$ cat src/rtl/fire_suppression_scheduler.sv
// Shared suppression pump scheduler: primes the pump, grants one zone valve
// at a time round-robin with min/max spray windows and purge gaps.
module fire_suppression_scheduler #(
    parameter int NUM_ZONES    = 4,
    parameter int PRIME_CYCLES = 4,
    parameter int MIN_SPRAY    = 8,
    parameter int MAX_SPRAY    = 32,
    parameter int PURGE_CYCLES = 2,
    localparam int AW = (NUM_ZONES > 1) ? $clog2(NUM_ZONES) : 1
) (
    input  logic                 clk,
    input  logic                 reset,
    input  logic                 enable,
    input  logic [NUM_ZONES-1:0] zone_req,
    input  logic [NUM_ZONES-1:0] zone_alarm,
    output logic                 pump_on,
    output logic [NUM_ZONES-1:0] valve_sel,
    output logic [AW-1:0]        active_zone,
    output logic                 busy,
    output logic                 zone_served,
    output logic                 siren
);

    localparam int CW = $clog2(MAX_SPRAY + PRIME_CYCLES + PURGE_CYCLES + 1);

    typedef enum logic [1:0] {
        IDLE,
        PRIME,
        SPRAY,
        PURGE
    } state_t;

    state_t                 state_q;
    state_t                 state_n;
    logic [CW-1:0]          cnt_q;
    logic [CW-1:0]          cnt_n;
    logic [AW-1:0]          rr_q;
    logic [AW-1:0]          rr_n;
    logic [AW-1:0]          act_n;
    logic [AW-1:0]          act_inc;
    logic [AW-1:0]          pick_idx;
    logic                   pick_found;
    logic [AW:0]            pick_sum;
    logic [2*NUM_ZONES-1:0] req_rot;
    logic [NUM_ZONES-1:0]   own_mask;
    logic [NUM_ZONES-1:0]   next_mask;
    logic                   own_req;
    logic                   other_req;
    logic                   spray_done;
    logic                   served_n;

    // Rotate so bit i of req_rot is zone (rr_q + i) mod NUM_ZONES.
    assign req_rot = {zone_req, zone_req} >> rr_q;

    always_comb begin
        pick_found = 1'b0;
        pick_idx   = '0;
        pick_sum   = '0;
        for (int i = 0; i < NUM_ZONES; i++) begin
            if (!pick_found && req_rot[i]) begin
                pick_found = 1'b1;
                pick_sum   = {1'b0, rr_q} + (AW+1)'(i);
                if (pick_sum >= (AW+1)'(NUM_ZONES)) begin
                    pick_sum = pick_sum - (AW+1)'(NUM_ZONES);
                end
                pick_idx = pick_sum[AW-1:0];
            end
        end
    end

    always_comb begin
        own_mask  = '0;
        next_mask = '0;
        for (int i = 0; i < NUM_ZONES; i++) begin
            own_mask[i]  = (active_zone == AW'(i));
            next_mask[i] = (act_n == AW'(i));
        end
    end

    assign own_req   = |(zone_req & own_mask);
    assign other_req = |(zone_req & ~own_mask);

    assign act_inc = (active_zone == AW'(NUM_ZONES - 1)) ?
                     '0 : active_zone + AW'(1);

    assign spray_done = !enable ||
                        ((cnt_q >= CW'(MIN_SPRAY)) && !own_req) ||
                        ((cnt_q >= CW'(MAX_SPRAY)) && other_req);

    always_comb begin
        state_n  = state_q;
        cnt_n    = cnt_q;
        act_n    = active_zone;
        rr_n     = rr_q;
        served_n = 1'b0;
        unique case (state_q)
            IDLE: begin
                if (enable && pick_found) begin
                    state_n = PRIME;
                    act_n   = pick_idx;
                    cnt_n   = CW'(1);
                end
            end
            PRIME: begin
                if (!enable || !own_req) begin
                    state_n = PURGE;
                    cnt_n   = CW'(1);
                end else if (cnt_q == CW'(PRIME_CYCLES)) begin
                    state_n = SPRAY;
                    cnt_n   = CW'(1);
                end else begin
                    cnt_n = cnt_q + CW'(1);
                end
            end
            SPRAY: begin
                if (spray_done) begin
                    state_n  = PURGE;
                    cnt_n    = CW'(1);
                    served_n = 1'b1;
                    rr_n     = act_inc;
                end else if (cnt_q != CW'(MAX_SPRAY)) begin
                    cnt_n = cnt_q + CW'(1);
                end
            end
            PURGE: begin
                if (cnt_q == CW'(PURGE_CYCLES)) begin
                    // Pump is still primed, so a new grant skips PRIME.
                    if (enable && pick_found) begin
                        state_n = SPRAY;
                        act_n   = pick_idx;
                        cnt_n   = CW'(1);
                    end else begin
                        state_n = IDLE;
                        cnt_n   = '0;
                    end
                end else begin
                    cnt_n = cnt_q + CW'(1);
                end
            end
            default: begin
                state_n = IDLE;
                cnt_n   = '0;
            end
        endcase
    end

    always_ff @(posedge clk) begin
        if (reset) begin
            state_q     <= IDLE;
            cnt_q       <= '0;
            rr_q        <= '0;
            active_zone <= '0;
            pump_on     <= 1'b0;
            valve_sel   <= '0;
            busy        <= 1'b0;
            zone_served <= 1'b0;
            siren       <= 1'b0;
        end else begin
            state_q     <= state_n;
            cnt_q       <= cnt_n;
            rr_q        <= rr_n;
            active_zone <= act_n;
            pump_on     <= (state_n != IDLE);
            valve_sel   <= (state_n == SPRAY) ? next_mask : '0;
            busy        <= (state_n != IDLE);
            zone_served <= served_n;
            siren       <= |(zone_req | zone_alarm);
        end
    end

    a_valve_onehot: assert property (
        @(posedge clk) disable iff (reset) $onehot0(valve_sel));

    a_valve_pump: assert property (
        @(posedge clk) disable iff (reset) (valve_sel != '0) |-> pump_on);

endmodule

$ cat config.mk
export PLATFORM = ihp-sg13g2
export DESIGN_NAME = fire_suppression_scheduler
export DESIGN_NICKNAME = d
export VERILOG_FILES = /design/src/rtl/fire_suppression_scheduler.sv
export SDC_FILE = /design/constraint.sdc
export NUM_CORES = 1
export LEC_CHECK = 0
export ABC_AREA = 1
export BUFFER_PORTS_ARGS = -buffer_cell sg13g2_buf_2
export CAP_MARGIN = 5
export CORE_MARGIN = 20
export CORE_UTILIZATION = 55
export CTS_BUF_LIST = sg13g2_buf_4 sg13g2_buf_8 sg13g2_buf_16
export DETAILED_ROUTE_END_ITERATION = 8
export GPL_TIMING_DRIVEN = 1
export PLACE_DENSITY = 0.78
export SYNTH_ARGS = -nofsm -noshare
export SYNTH_HDL_FRONTEND = slang
export SYNTH_SLANG_ARGS = --single-unit
$ cat constraint.sdc
create_clock -name clk -period 1.31 [get_ports clk]
set_input_delay 0.131 -clock clk [delete_from_list [all_inputs] [get_ports clk]]
set_output_delay 0.131 -clock clk [all_outputs]
set_load 0.03 [all_outputs]
# [Word level (Yosys, flattened, before mapping)]
# Index checks and enable logic that the tools add are counted.
[op_classes] n_addsub=9 order_cmp=6 n_eq_ne=15 shifts=1 mux=32 bitwise_logic=6 reduce_logical=25
[op_table] operator="$mux 6" count=6
[op_table] operator="$mux 2" count=17
[op_table] operator="$pmux 6 s4" count=1
[op_table] operator="$eq 2x2->1 const B" count=7
[op_table] operator="$reduce_or 4->1" count=3
[op_table] operator="$ge 3x3->1 const B" count=3
[op_table] operator="$and 4x4->4" count=2
[op_table] operator="$pmux 2 s4" count=1
[op_table] operator="$shr 8x2->4" count=1
[op_table] operator="$sub 2x1->2 const B" count=4
[op_table] operator="$add 2x2->3 const B" count=2
[op_table] operator="$add 6x1->6 const B" count=1
[op_table] operator="$eq 2x1->1 const B" count=3
[op_table] operator="$eq 6x2->1 const B" count=1
[op_table] operator="$eq 6x3->1 const B" count=1
[op_table] operator="$ge 6x4->1 const B" count=1
[op_table] operator="$ge 6x6->1 const B" count=1
[op_table] operator="$logic_and 1x1->1" count=6
[op_table] operator="$logic_not 2->1" count=3
[op_table] operator="$mux 1" count=6
[op_table] operator="$ne 6x6->1 const B" count=1
[op_table] operator="$logic_not 1->1" count=5
[op_table] operator="$not 4->4" count=1
[op_table] operator="$or 4x4->4" count=1
[op_table] operator="other kinds (11)" count=16
[word_totals] regBits=19 output_inout_bits=10 wordCells=102

# [Logic depth before layout (Yosys ltp)]
# Gate-level depths: netlist of run 1.
[depth] word_depth=18 ltp_mapped=13 depth_no_buf=12

# [Least setup slack after synthesis of run 1]
# Ideal clock, no wire load.
[synth_timing] path_type="register -> register" startpoint="register active_zone[0]" endpoint="register valve_sel[2]" setup_ns=0.123 arrival_ns=1.063 required_time_ns=1.187 path_slack_ns=0.124 stages_incl_launch_ff=13 path_buffers=0 period_less_slack_ns=1.186 path_cell_list="dfrbpq_1 -> inv_2 -> nand3_1 -> nand2_1 -> nor2_1 -> nor2_2 -> nand2_2 -> nand2_1 -> nand2_1 -> nand2_2 -> nor2_2 -> nand3_1 -> nor2_1"
[synth_via] elab_chain_cells=12 word_cells_on_any_way=25
[synth_lines] element="from (decl)" line="18" rtl="output logic [AW-1:0] active_zone,"
[synth_lines] element="from (signal assigned)" line="162" rtl="active_zone <= act_n;"
[synth_lines] element="$eq 2x1->1 (tied with other cells)" line="75" rtl="own_mask[i] = (active_zone == AW'(i));"
[synth_lines] element="$and 4x4->4" line="80" rtl="assign own_req = |(zone_req & own_mask);"
[synth_lines] element="$reduce_or 4->1" line="80"
[synth_lines] element="$logic_not 1->1" line="87, 105"
[synth_lines] element="$logic_and 1x1->1" line="87" rtl="((cnt_q >= CW'(MIN_SPRAY)) && !own_req) ||"
[synth_lines] element="$logic_or 1x1->1" line="86" rtl="assign spray_done = !enable ||"
[synth_lines] element="$logic_or 1x1->1" line="87"
[synth_lines] element="$mux 2" line="116" rtl="if (spray_done) begin"
[synth_lines] element="$pmux 2 s4" line="96" rtl="unique case (state_q)"
[synth_lines] element="$eq 2x2->1" line="164" rtl="valve_sel <= (state_n == SPRAY) ? next_mask : '0;"
[synth_lines] element="$not 1->1 (no source line)"
[synth_lines] element="$reduce_or 2->1 (no source line)"
[synth_lines] element="to (signal assigned)" line="164"
[synth_lines] element="to (decl)" line="17" rtl="output logic [NUM_ZONES-1:0] valve_sel,"
# Parallel ways exist; a longest one is shown, timed or not.
# A chain may end at the register's enable or synchronous reset.

# [Final worst setup path of run 1]
# Ends and elaborated chain as after synthesis.

==> results of run 1 <==
## cell type report
type / count / area [sq um] / area share, %
Clock buffer: 5 / 72.6 / 2.51
Clock inverter: 1 / 5.44 / 0.189
Inverter: 25 / 163 / 5.66
Multi-Input combinational cell: 146 / 1300 / 44.9
Sequential cell: 19 / 936 / 32.4
Tie cell: 19 / 138 / 4.78
Timing Repair Buffer: 32 / 276 / 9.55
## stage by stage
stage	std cells	worst slack (ns)	hold WS, ns
global route	247	0.00349	0.101
floorplan	212	0.124	0.190
detailed placement	233	0.0424	0.305
finish	247	0.103	0.109
CTS	239	0.0280	0.107
global placement	233	0.0992	0.296
## sequential cells by signal, summed over array words and instances, names as in the netlist
| register | count |
|---|---|
| valve_sel | 4 |
| zone_served | 1 |
| active_zone | 2 |
| state_q | 2 |
| siren | 1 |
| rr_q | 2 |
| busy | 1 |
| cnt_q | 6 |
## worst max path at each step
stage               slack [ns]            to            from  cells after the start
floorplan                 0.12  valve_sel[2]  active_zone[0]                     12
global placement           0.1  valve_sel[2]  active_zone[1]                     12
detailed placement        0.04  valve_sel[2]  active_zone[1]                     12
CTS                       0.03  valve_sel[2]  active_zone[1]                     12
global route             0.003  valve_sel[2]  active_zone[0]                     11
finish                    0.10  valve_sel[2]  active_zone[0]                     12
## repair_timing
| item | in CTS | in global routing |
|---|---|---|
| gates resized for setup | 0 | 5 |
| endpoints found under the setup margin | 0 | 9 |
| setup buffers | 0 | 8 |
## cells by family (layout without fill, tap and decap cells)
family	Yosys count	in the layout
AND/OR/NAND/NOR	115	115
buffers and inverters	28	63
other	1	19
XOR/XNOR	4	4
AO/OA/AOI/OAI	27	27
flip-flops	19	19
## synth_stat cells, drive strengths merged (2+ instances only)
cell type | count | share of area [%]
buf | 3 | 1.6
dfrbpq | 19 | 38
nor4 | 2 | 0.90
a22oi | 2 | 0.89
nand2 | 50 | 16
nand2b | 2 | 0.75
nor2 | 28 | 9.0
nand3b | 3 | 1.6
a21oi | 18 | 7.4
o21ai | 7 | 2.6
nand4 | 3 | 1.3
xnor2 | 4 | 2.4
nor3 | 3 | 1.4
inv | 25 | 6.7
nand3 | 18 | 6.7
nor2b | 5 | 1.9
## cells in the final DEF (no fill, tap or decap), types with 2 or more instances in the layout
cell type  count
nand2_1       42
nor2_1        24
buf_2         20
tiehi         19
nand3_1       18
inv_1         17
dfrbpq_1      16
a21oi_1       15
buf_1         11
nand2_2        8
o21ai_1        7
inv_2          6
buf_4          6
nor2b_1        5
nor2_2         4
xnor2_1        4
nand4_1        3
nand3b_1       3
inv_4          3
a21oi_2        3
dfrbpq_2       3
nand2b_1       2
a22oi_1        2
nor4_1         2
nor3_1         2
## report_power, final
part | internal [mW] | switching [mW] | total (mW)
clock | 0.142 | 0.124 | 0.266
sequential | 0.855 | 0.0373 | 0.892
combinational | 0.129 | 0.238 | 0.367
total | 1.13 | 0.399 | 1.53
## routing by layer
layer,vias up,global-route usage (%)
Metal5,-,0
Metal4,0,0.131
Metal3,37,8.19
Metal2,565,15.2
Metal1,728,-
==> results.json, run 1 <==
{
  "status": "finished clean",
  "r2r_cells": 12,
  "diodes": 0,
  "fin_crit_ns": 1.21,
  "synthSimpleGateAreaFrac_pct": 39.8,
  "track_usage_pct": 5.66,
  "hold_buffers": 0,
  "wl_metal2_um": 2460,
  "cts_root_buf": "buf_4",
  "reg2reg_to": "valve_sel[2]",
  "dieArea_sq_um": 11300,
  "worstMarginPinSlew_ns": 0.238,
  "vias": 1330,
  "dp_hpwl_um": 3490,
  "reg2reg_from": "active_zone[0]",
  "max_cap_violations": 0,
  "routedWlPerCell_um": 17.5,
  "highest_layer": "Metal4",
  "cts.htree.levels": 2,
  "insertion_delay_ns": 0.19,
  "ys_seq_area_share_pct": 38.3,
  "min_from": "reset",
  "dr_wl_metal3_um": 1710,
  "cts_buffers": 5,
  "worstHoldPathCells": 2,
  "row_count": 16,
  "finClkSkew_ns": 0.00440,
  "fin_area_sq_um": 2890,
  "overflow": 0,
  "critPathMostFrequentCell": "nand2_1",
  "p_leak_nw": 83.0,
  "required_ns": 1.37,
  "worstPathCellList": "inv_2, nand3_1, nand2_1, nor2_1, nor2_2, nand2_2, nand2_1, nand2_1, nand2_2, nor2_2, nand3_1, nor2_1",
  "totalWireLength_um": 4320,
  "drive_gt1_share_pct": 21.9,
  "final_util_pct": 72.1,
  "hold_end": "cnt_q[4]",
  "synth_xor_xnor_area_share_pct": 2.39,
  "path_clk_slew_ns": 0.04,
  "grt_pass1_vias": 1247,
  "io_pins": 21,
  "yosysWarnings": 1,
  "setup_viol": 0,
  "powerDensity_nw_per_um2": 528,
  "vdd_drop_max_v": 0.00400,
  "drc": 0,
  "hold_viol_final": 0,
  "antenna_found_initial": 0,
  "synth_compound_gate_area_share_pct": 10.9,
  "clockBufferDepth": 2,
  "drt_iter0_drc": 77,
  "synth_mux_area_share_pct": 0,
  "synth.distinct_cells": 25,
  "ys.flop_type": "dfrbpq_1",
  "maxSlewHeadroom_pct": 90.5,
  "avgViaCountPerCell": 5.38,
  "tritoncts": "built",
  "synth_cells": 194,
  "drv_slew": 0,
  "placed_area_sq_um": 2730,
  "nFillCells": 202,
  "crit_family": "simple AND/OR/NAND/NOR gates",
  "setup.worst_path.start_class": "flop",
  "rsz0062_at_grt": "no",
  "setup_tns_ns": 0,
  "crit_arrival_ns": 1.27,
  "die_h_um": 106,
  "grt_max_degree": 9,
  "cpPeakStageDelay_ns": 0.24,
  "die-width_um": 106,
  "tapCellCount": 0,
  "endpoint_kind": "flop",
  "synth_comb_area_leader": "simple AND/OR/NAND/NOR gates",
  "worstPathMaxFanout": 7,
  "period_share_pct": 92.1,
  "fmax_ghz": 0.829,
  "total_power_mw": 1.53,
  "ys_seq_elements": 19,
  "critPathBufInv": 1,
  "worstSetupPathType": "flop to flop",
  "syn-cell-area_sq_um": 2430,
  "coreArea_sq_um": 4010,
  "antenna_left": 0,
  "grt_first_pass_wirelength_um": 6840,
  "wl_metal4_um": 160,
  "nNetsFinal": 259,
  "start_util_pct": 60.6,
  "crit_slowest_cell": "dfrbpq_2",
  "min_path_type": "primary input to flop",
  "gp_congestion": 0.453,
  "clock-sinks": 19,
  "dr.pass1.iters": 4,
  "placement.io_buffers": 20,
  "rrSetupSlack_ns": 0.10,
  "syn_to_final_growth_pct": 18.9,
  "drv_fanout": 0,
  "syn-mean-instance-area_sq_um": 12.5
}
Power figures use the tool's default switching activity.
==> inputs of run 2 (changes only) <==
- CELL_PAD_IN_SITES_DETAIL_PLACEMENT: not set -> 1
- CELL_PAD_IN_SITES_GLOBAL_PLACEMENT: not set -> 2
- CORE_UTILIZATION: 55 -> 35
- CTS_BUF_LIST: sg13g2_buf_4 sg13g2_buf_8 sg13g2_buf_16 -> not set
- PLACE_DENSITY: 0.78 -> not set
- PLACE_DENSITY_LB_ADDON: not set -> 0.1
==> run 2 against run 1 <==
Maximum frequency is 0.79% lower. Via count is 0.45% lower. Global-route usage is 0.80 points lower. Clock skew is 0.0016 ns higher. Highest routed layer unchanged. Largest power group unchanged. Cell count is 2.0% higher. Register-to-register slack hardly changed.
==> results.json, run 2 (synthesis results as in run 1) <==
{
  "grt_max_degree": 9,
  "powerDensity_nw_per_um2": 529,
  "tritoncts": "built",
  "placement.io_buffers": 20,
  "grt_pass1_vias": 1384,
  "rrSetupSlack_ns": 0.09,
  "clockBufferDepth": 2,
  "insertion_delay_ns": 0.19,
  "period_share_pct": 92.8,
  "drc": 0,
  "dp.cells": 235,
  "antenna_left": 0,
  "top_register": "cnt_q",
  "fin_cells": 252,
  "worstPathCellList": "nand2_1, o21ai_1, buf_2, buf_1, nor2b_1, a21oi_1, nand3_1, nand2_1, nand2_2, nand2_1, nand2_1, nor2_1",
  "totalWireLength_um": 5240,
  "critPathBufInv": 2,
  "cpPeakStageDelay_ns": 0.23,
  "gp_congestion": 0.533,
  "crit_slowest_cell": "dfrbpq_2",
  "vias": 1324,
  "setup_viol": 0,
  "row_count": 21,
  "grt_first_pass_wirelength_um": 8390,
  "final.setup.worst_slack_ns": 0.0939,
  "max_cap_violations": 0,
  "critPathMostFrequentCell": "nand2_1",
  "die_h_um": 123,
  "cts_buffers": 5,
  "fin_crit_ns": 1.22,
  "hold_slack_ns": 0.120,
  "hold_buffers": 0,
  "worstSetupPathType": "flop to flop",
  "hold_viol_final": 0,
  "overflow": 0,
  "drv_slew": 0,
  "track_usage_pct": 4.85,
  "worstMarginPinSlew_ns": 0.241,
  "die-width_um": 123,
  "setup.worst_path.start_class": "flop",
  "layout_common_cells": "nand2_1 (38), nor2_1 (22), buf_2 (21)",
  "finClkSkew_ns": 0.00602,
  "fmax_ghz": 0.822,
  "antenna_found_initial": 0,
  "largest_reg_flops": 6,
  "cts.htree.levels": 2,
  "worstPathMaxFanout": 8,
  "dr.pass1.iters": 4,
  "drive_gt1_share_pct": 24.2,
  "nNetsFinal": 264,
  "diodes": 0,
  "syn_to_final_growth_pct": 21.4,
  "crit_family": "simple AND/OR/NAND/NOR gates",
  "dp_hpwl_um": 4320,
  "endpoint_kind": "flop",
  "path_clk_slew_ns": 0.04,
  "cts_root_buf": "buf_4",
  "tapCellCount": 0,
  "setup_tns_ns": 0,
  "clock-sinks": 19,
  "required_ns": 1.37,
  "drv_fanout": 0,
  "top_regs": "cnt_q x6, valve_sel x4",
  "io_pins": 21,
  "min_path_type": "primary input to flop",
  "place_ws_ns": -0.00273,
  "routedWlPerCell_um": 20.8,
  "total_power_mw": 1.56,
  "crit_arrival_ns": 1.28,
  "coreArea_sq_um": 6590,
  "drt_iter0_drc": 69,
  "maxSlewHeadroom_pct": 90.4,
  "start_util_pct": 36.8,
  "vdd_drop_max_v": 0.00553,
  "layout_commonest_cell": "nand2_1",
  "status": "finished clean",
  "dieArea_sq_um": 15200,
  "p_leak_nw": 212,
  "avgViaCountPerCell": 5.25
}
## run 2: cell types whose count changed in the layout (fill, tap and decap cells not counted), sizes merged
cell	delta
buf	+5
## run 2: layout make-up
type | count | area [sq um]
Fill cell | 517 | 3650
Multi-Input combinational cell | 146 | 1320
Sequential cell | 19 | 936
Timing Repair Buffer | 37 | 314
Inverter | 25 | 163
Tie cell | 19 | 138
Clock buffer | 5 | 72.6
Clock inverter | 1 | 5.44
## run 2: power by group
part	switching (mW)	total [mW]	internal, mW
combinational	0.252	0.386	0.134
sequential	0.0397	0.894	0.854
clock	0.136	0.279	0.143
total	0.427	1.56	1.13
## run 2: metrics by stage
stage	utilization [%]	cell area (sq um)
3_5_place_dp	41.6	2750
5_1_grt	44.7	2950
2_1_floorplan	-	2560
4_1_cts	42.9	2830
6_report	44.7	2950
3_3_place_gp	41.6	2750
## run 2: worst paths after layout
path	start	endpoint	depth (start not counted)
worst max-delay path	rr_q[0]	valve_sel[1]	12
worst min-delay path	reset	cnt_q[4]	2
worst max register to register	rr_q[0]	valve_sel[1]	12
worst min register to register	cnt_q[2]	cnt_q[2]	2
## run 2: what timing repair did
item	4_1_cts	5_1_grt
resized for setup	2	9
setup endpoints to repair	3	12
pin swaps	0	8
endpoints found under the hold margin	0	0
setup buffers	0	11
## run 2: metal layers
layer   vias to the layer above  wire length (um)  GRT usage (%)
Metal4                        0                27              0
Metal3                        4              2010           6.64
Metal5                        -                 0              0
Metal1                      736                 -              -
Metal2                      584              3200           13.7
==> inputs of run 3 (changes only) <==
- CORE_UTILIZATION: 35 -> 33
==> run 3 against run 2 <==
Cell count down 0.40%. Routed wire length grew 0.97%. Non-clock buffer count decreased by 1. Sequential share of layout area is 0.11 points lower. Highest routed layer unchanged.
==> results.json, run 3 (synthesis results as in run 1) <==
{
  "fin_area_sq_um": 2970,
  "setup_tns_ns": 0,
  "io_pins": 21,
  "place_ws_ns": 0.00612,
  "cts.htree.levels": 2,
  "worstPathMaxFanout": 8,
  "diodes": 0,
  "antenna_left": 0,
  "totalWireLength_um": 5290,
  "syn_to_final_growth_pct": 22.3,
  "endpoint_kind": "flop",
  "crit_arrival_ns": 1.27,
  "powerDensity_nw_per_um2": 528,
  "worstPathCellList": "o21ai_1, buf_1, nor2b_1, a21oi_2, nand3_1, nand2_1, nand2_2, nand3_1, nor2_1",
  "drive_gt1_share_pct": 27.1,
  "drv_slew": 0,
  "min_path_type": "primary input to flop",
  "crit_slowest_cell": "dfrbpq_2",
  "drt_iter0_drc": 60,
  "coreArea_sq_um": 6780,
  "fin_cells": 251,
  "routedWlPerCell_um": 21.1,
  "insertion_delay_ns": 0.19,
  "clock-sinks": 19,
  "grt_max_degree": 9,
  "dr.pass1.iters": 4,
  "top_register": "cnt_q",
  "antenna_found_initial": 0,
  "r2r_cells": 9,
  "layout_common_cells": "nand2_1 (34), nor2_1 (21), buf_2 (20)",
  "max_cap_violations": 0,
  "critPathMostFrequentCell": "nand3_1",
  "nNetsFinal": 263,
  "avgViaCountPerCell": 5.29,
  "wl_metal4_um": 49,
  "tritoncts": "built",
  "cts_buffers": 5,
  "die-width_um": 126,
  "overflow": 0,
  "finClkSkew_ns": 0.00402,
  "period_share_pct": 92.9,
  "crit_path_start": "rr_q[0]",
  "dp.cells": 234,
  "track_usage_pct": 4.63,
  "dieArea_sq_um": 15800,
  "placement.io_buffers": 20,
  "start_util_pct": 35.8,
  "layout_commonest_cell": "nand2_1",
  "reg2reg_to": "valve_sel[3]",
  "grt_pass1_vias": 1370,
  "status": "finished clean",
  "cpPeakStageDelay_ns": 0.23,
  "cts_root_buf": "buf_4",
  "hold_viol_final": 0,
  "tapCellCount": 0,
  "final.setup.worst_slack_ns": 0.0935,
  "rrSetupSlack_ns": 0.09,
  "drc": 0,
  "required_ns": 1.37,
  "gp_congestion": 0.490,
  "setup_viol": 0,
  "drv_fanout": 0,
  "placed_area_sq_um": 2740,
  "dr_wl_metal3_um": 2040,
  "dp_hpwl_um": 4310,
  "vdd_drop_max_v": 0.00994,
  "top_regs": "cnt_q x6, valve_sel x4",
  "fmax_ghz": 0.822,
  "maxSlewHeadroom_pct": 89.7,
  "row_count": 21,
  "path_clk_slew_ns": 0.04,
  "clockBufferDepth": 2,
  "hold_slack_ns": 0.106,
  "final_util_pct": 43.8,
  "crit_path_end": "valve_sel[3]",
  "setup.worst_path.start_class": "flop",
  "grt_first_pass_wirelength_um": 8160,
  "worstMarginPinSlew_ns": 0.259,
  "wl_metal2_um": 3200,
  "largest_reg_flops": 6,
  "worstSetupPathType": "flop to flop",
  "reg2reg_from": "rr_q[0]",
  "fin_crit_ns": 1.22,
  "total_power_mw": 1.57,
  "hold_buffers": 0,
  "die_h_um": 126,
  "vias": 1327,
  "p_leak_nw": 223
}
run 3: how the worst min path moves through the flow:
stage | start | to | slack (ns) | depth (start not counted)
detailed placement | cnt_q[2] | cnt_q[2] | 0.30 | 2
CTS | reset | cnt_q[4] | 0.11 | 2
global route | reset | cnt_q[4] | 0.11 | 2
global placement | cnt_q[2] | cnt_q[2] | 0.30 | 2
floorplan | reset | cnt_q[0] | 0.19 | 1
finish | reset | cnt_q[4] | 0.11 | 2
run 3: power breakdown:
| part | switching [mW] | internal, mW |
|---|---|---|
| registers | 0.0388 | 0.854 |
| logic | 0.260 | 0.140 |
| clock network | 0.130 | 0.142 |
run 3: layout make-up:
type	count	area [sq um]
Fill cell	526	3810
Timing Repair Buffer	36	305
Multi-Input combinational cell	146	1340
Clock inverter	1	5.44
Inverter	25	167
Sequential cell	19	940
Clock buffer	5	72.6
Tie cell	19	138
run 3: layer usage:
metal	global-route usage (%)	part of all wire (%)
Metal5	0	0
Metal4	0	0.93
Metal2	12.7	61
Metal3	6.62	38
run 3: critical path, delay by kind of cell, from the launching register on:
kind,cells,cell delay [ns]
DFF,1,0.23
AOI/OAI and AO/OA,2,0.26
buffers and inverters,1,0.12
and+or+nand+nor,6,0.48
run 3: what timing repair did:
| item | CTS | global route |
|---|---|---|
| endpoints found under the setup margin | 2 | 12 |
| pin swaps | 0 | 10 |
| setup buffers | 0 | 11 |
| gates resized for setup | 1 | 19 |
| endpoints found under the hold margin | 0 | 0 |
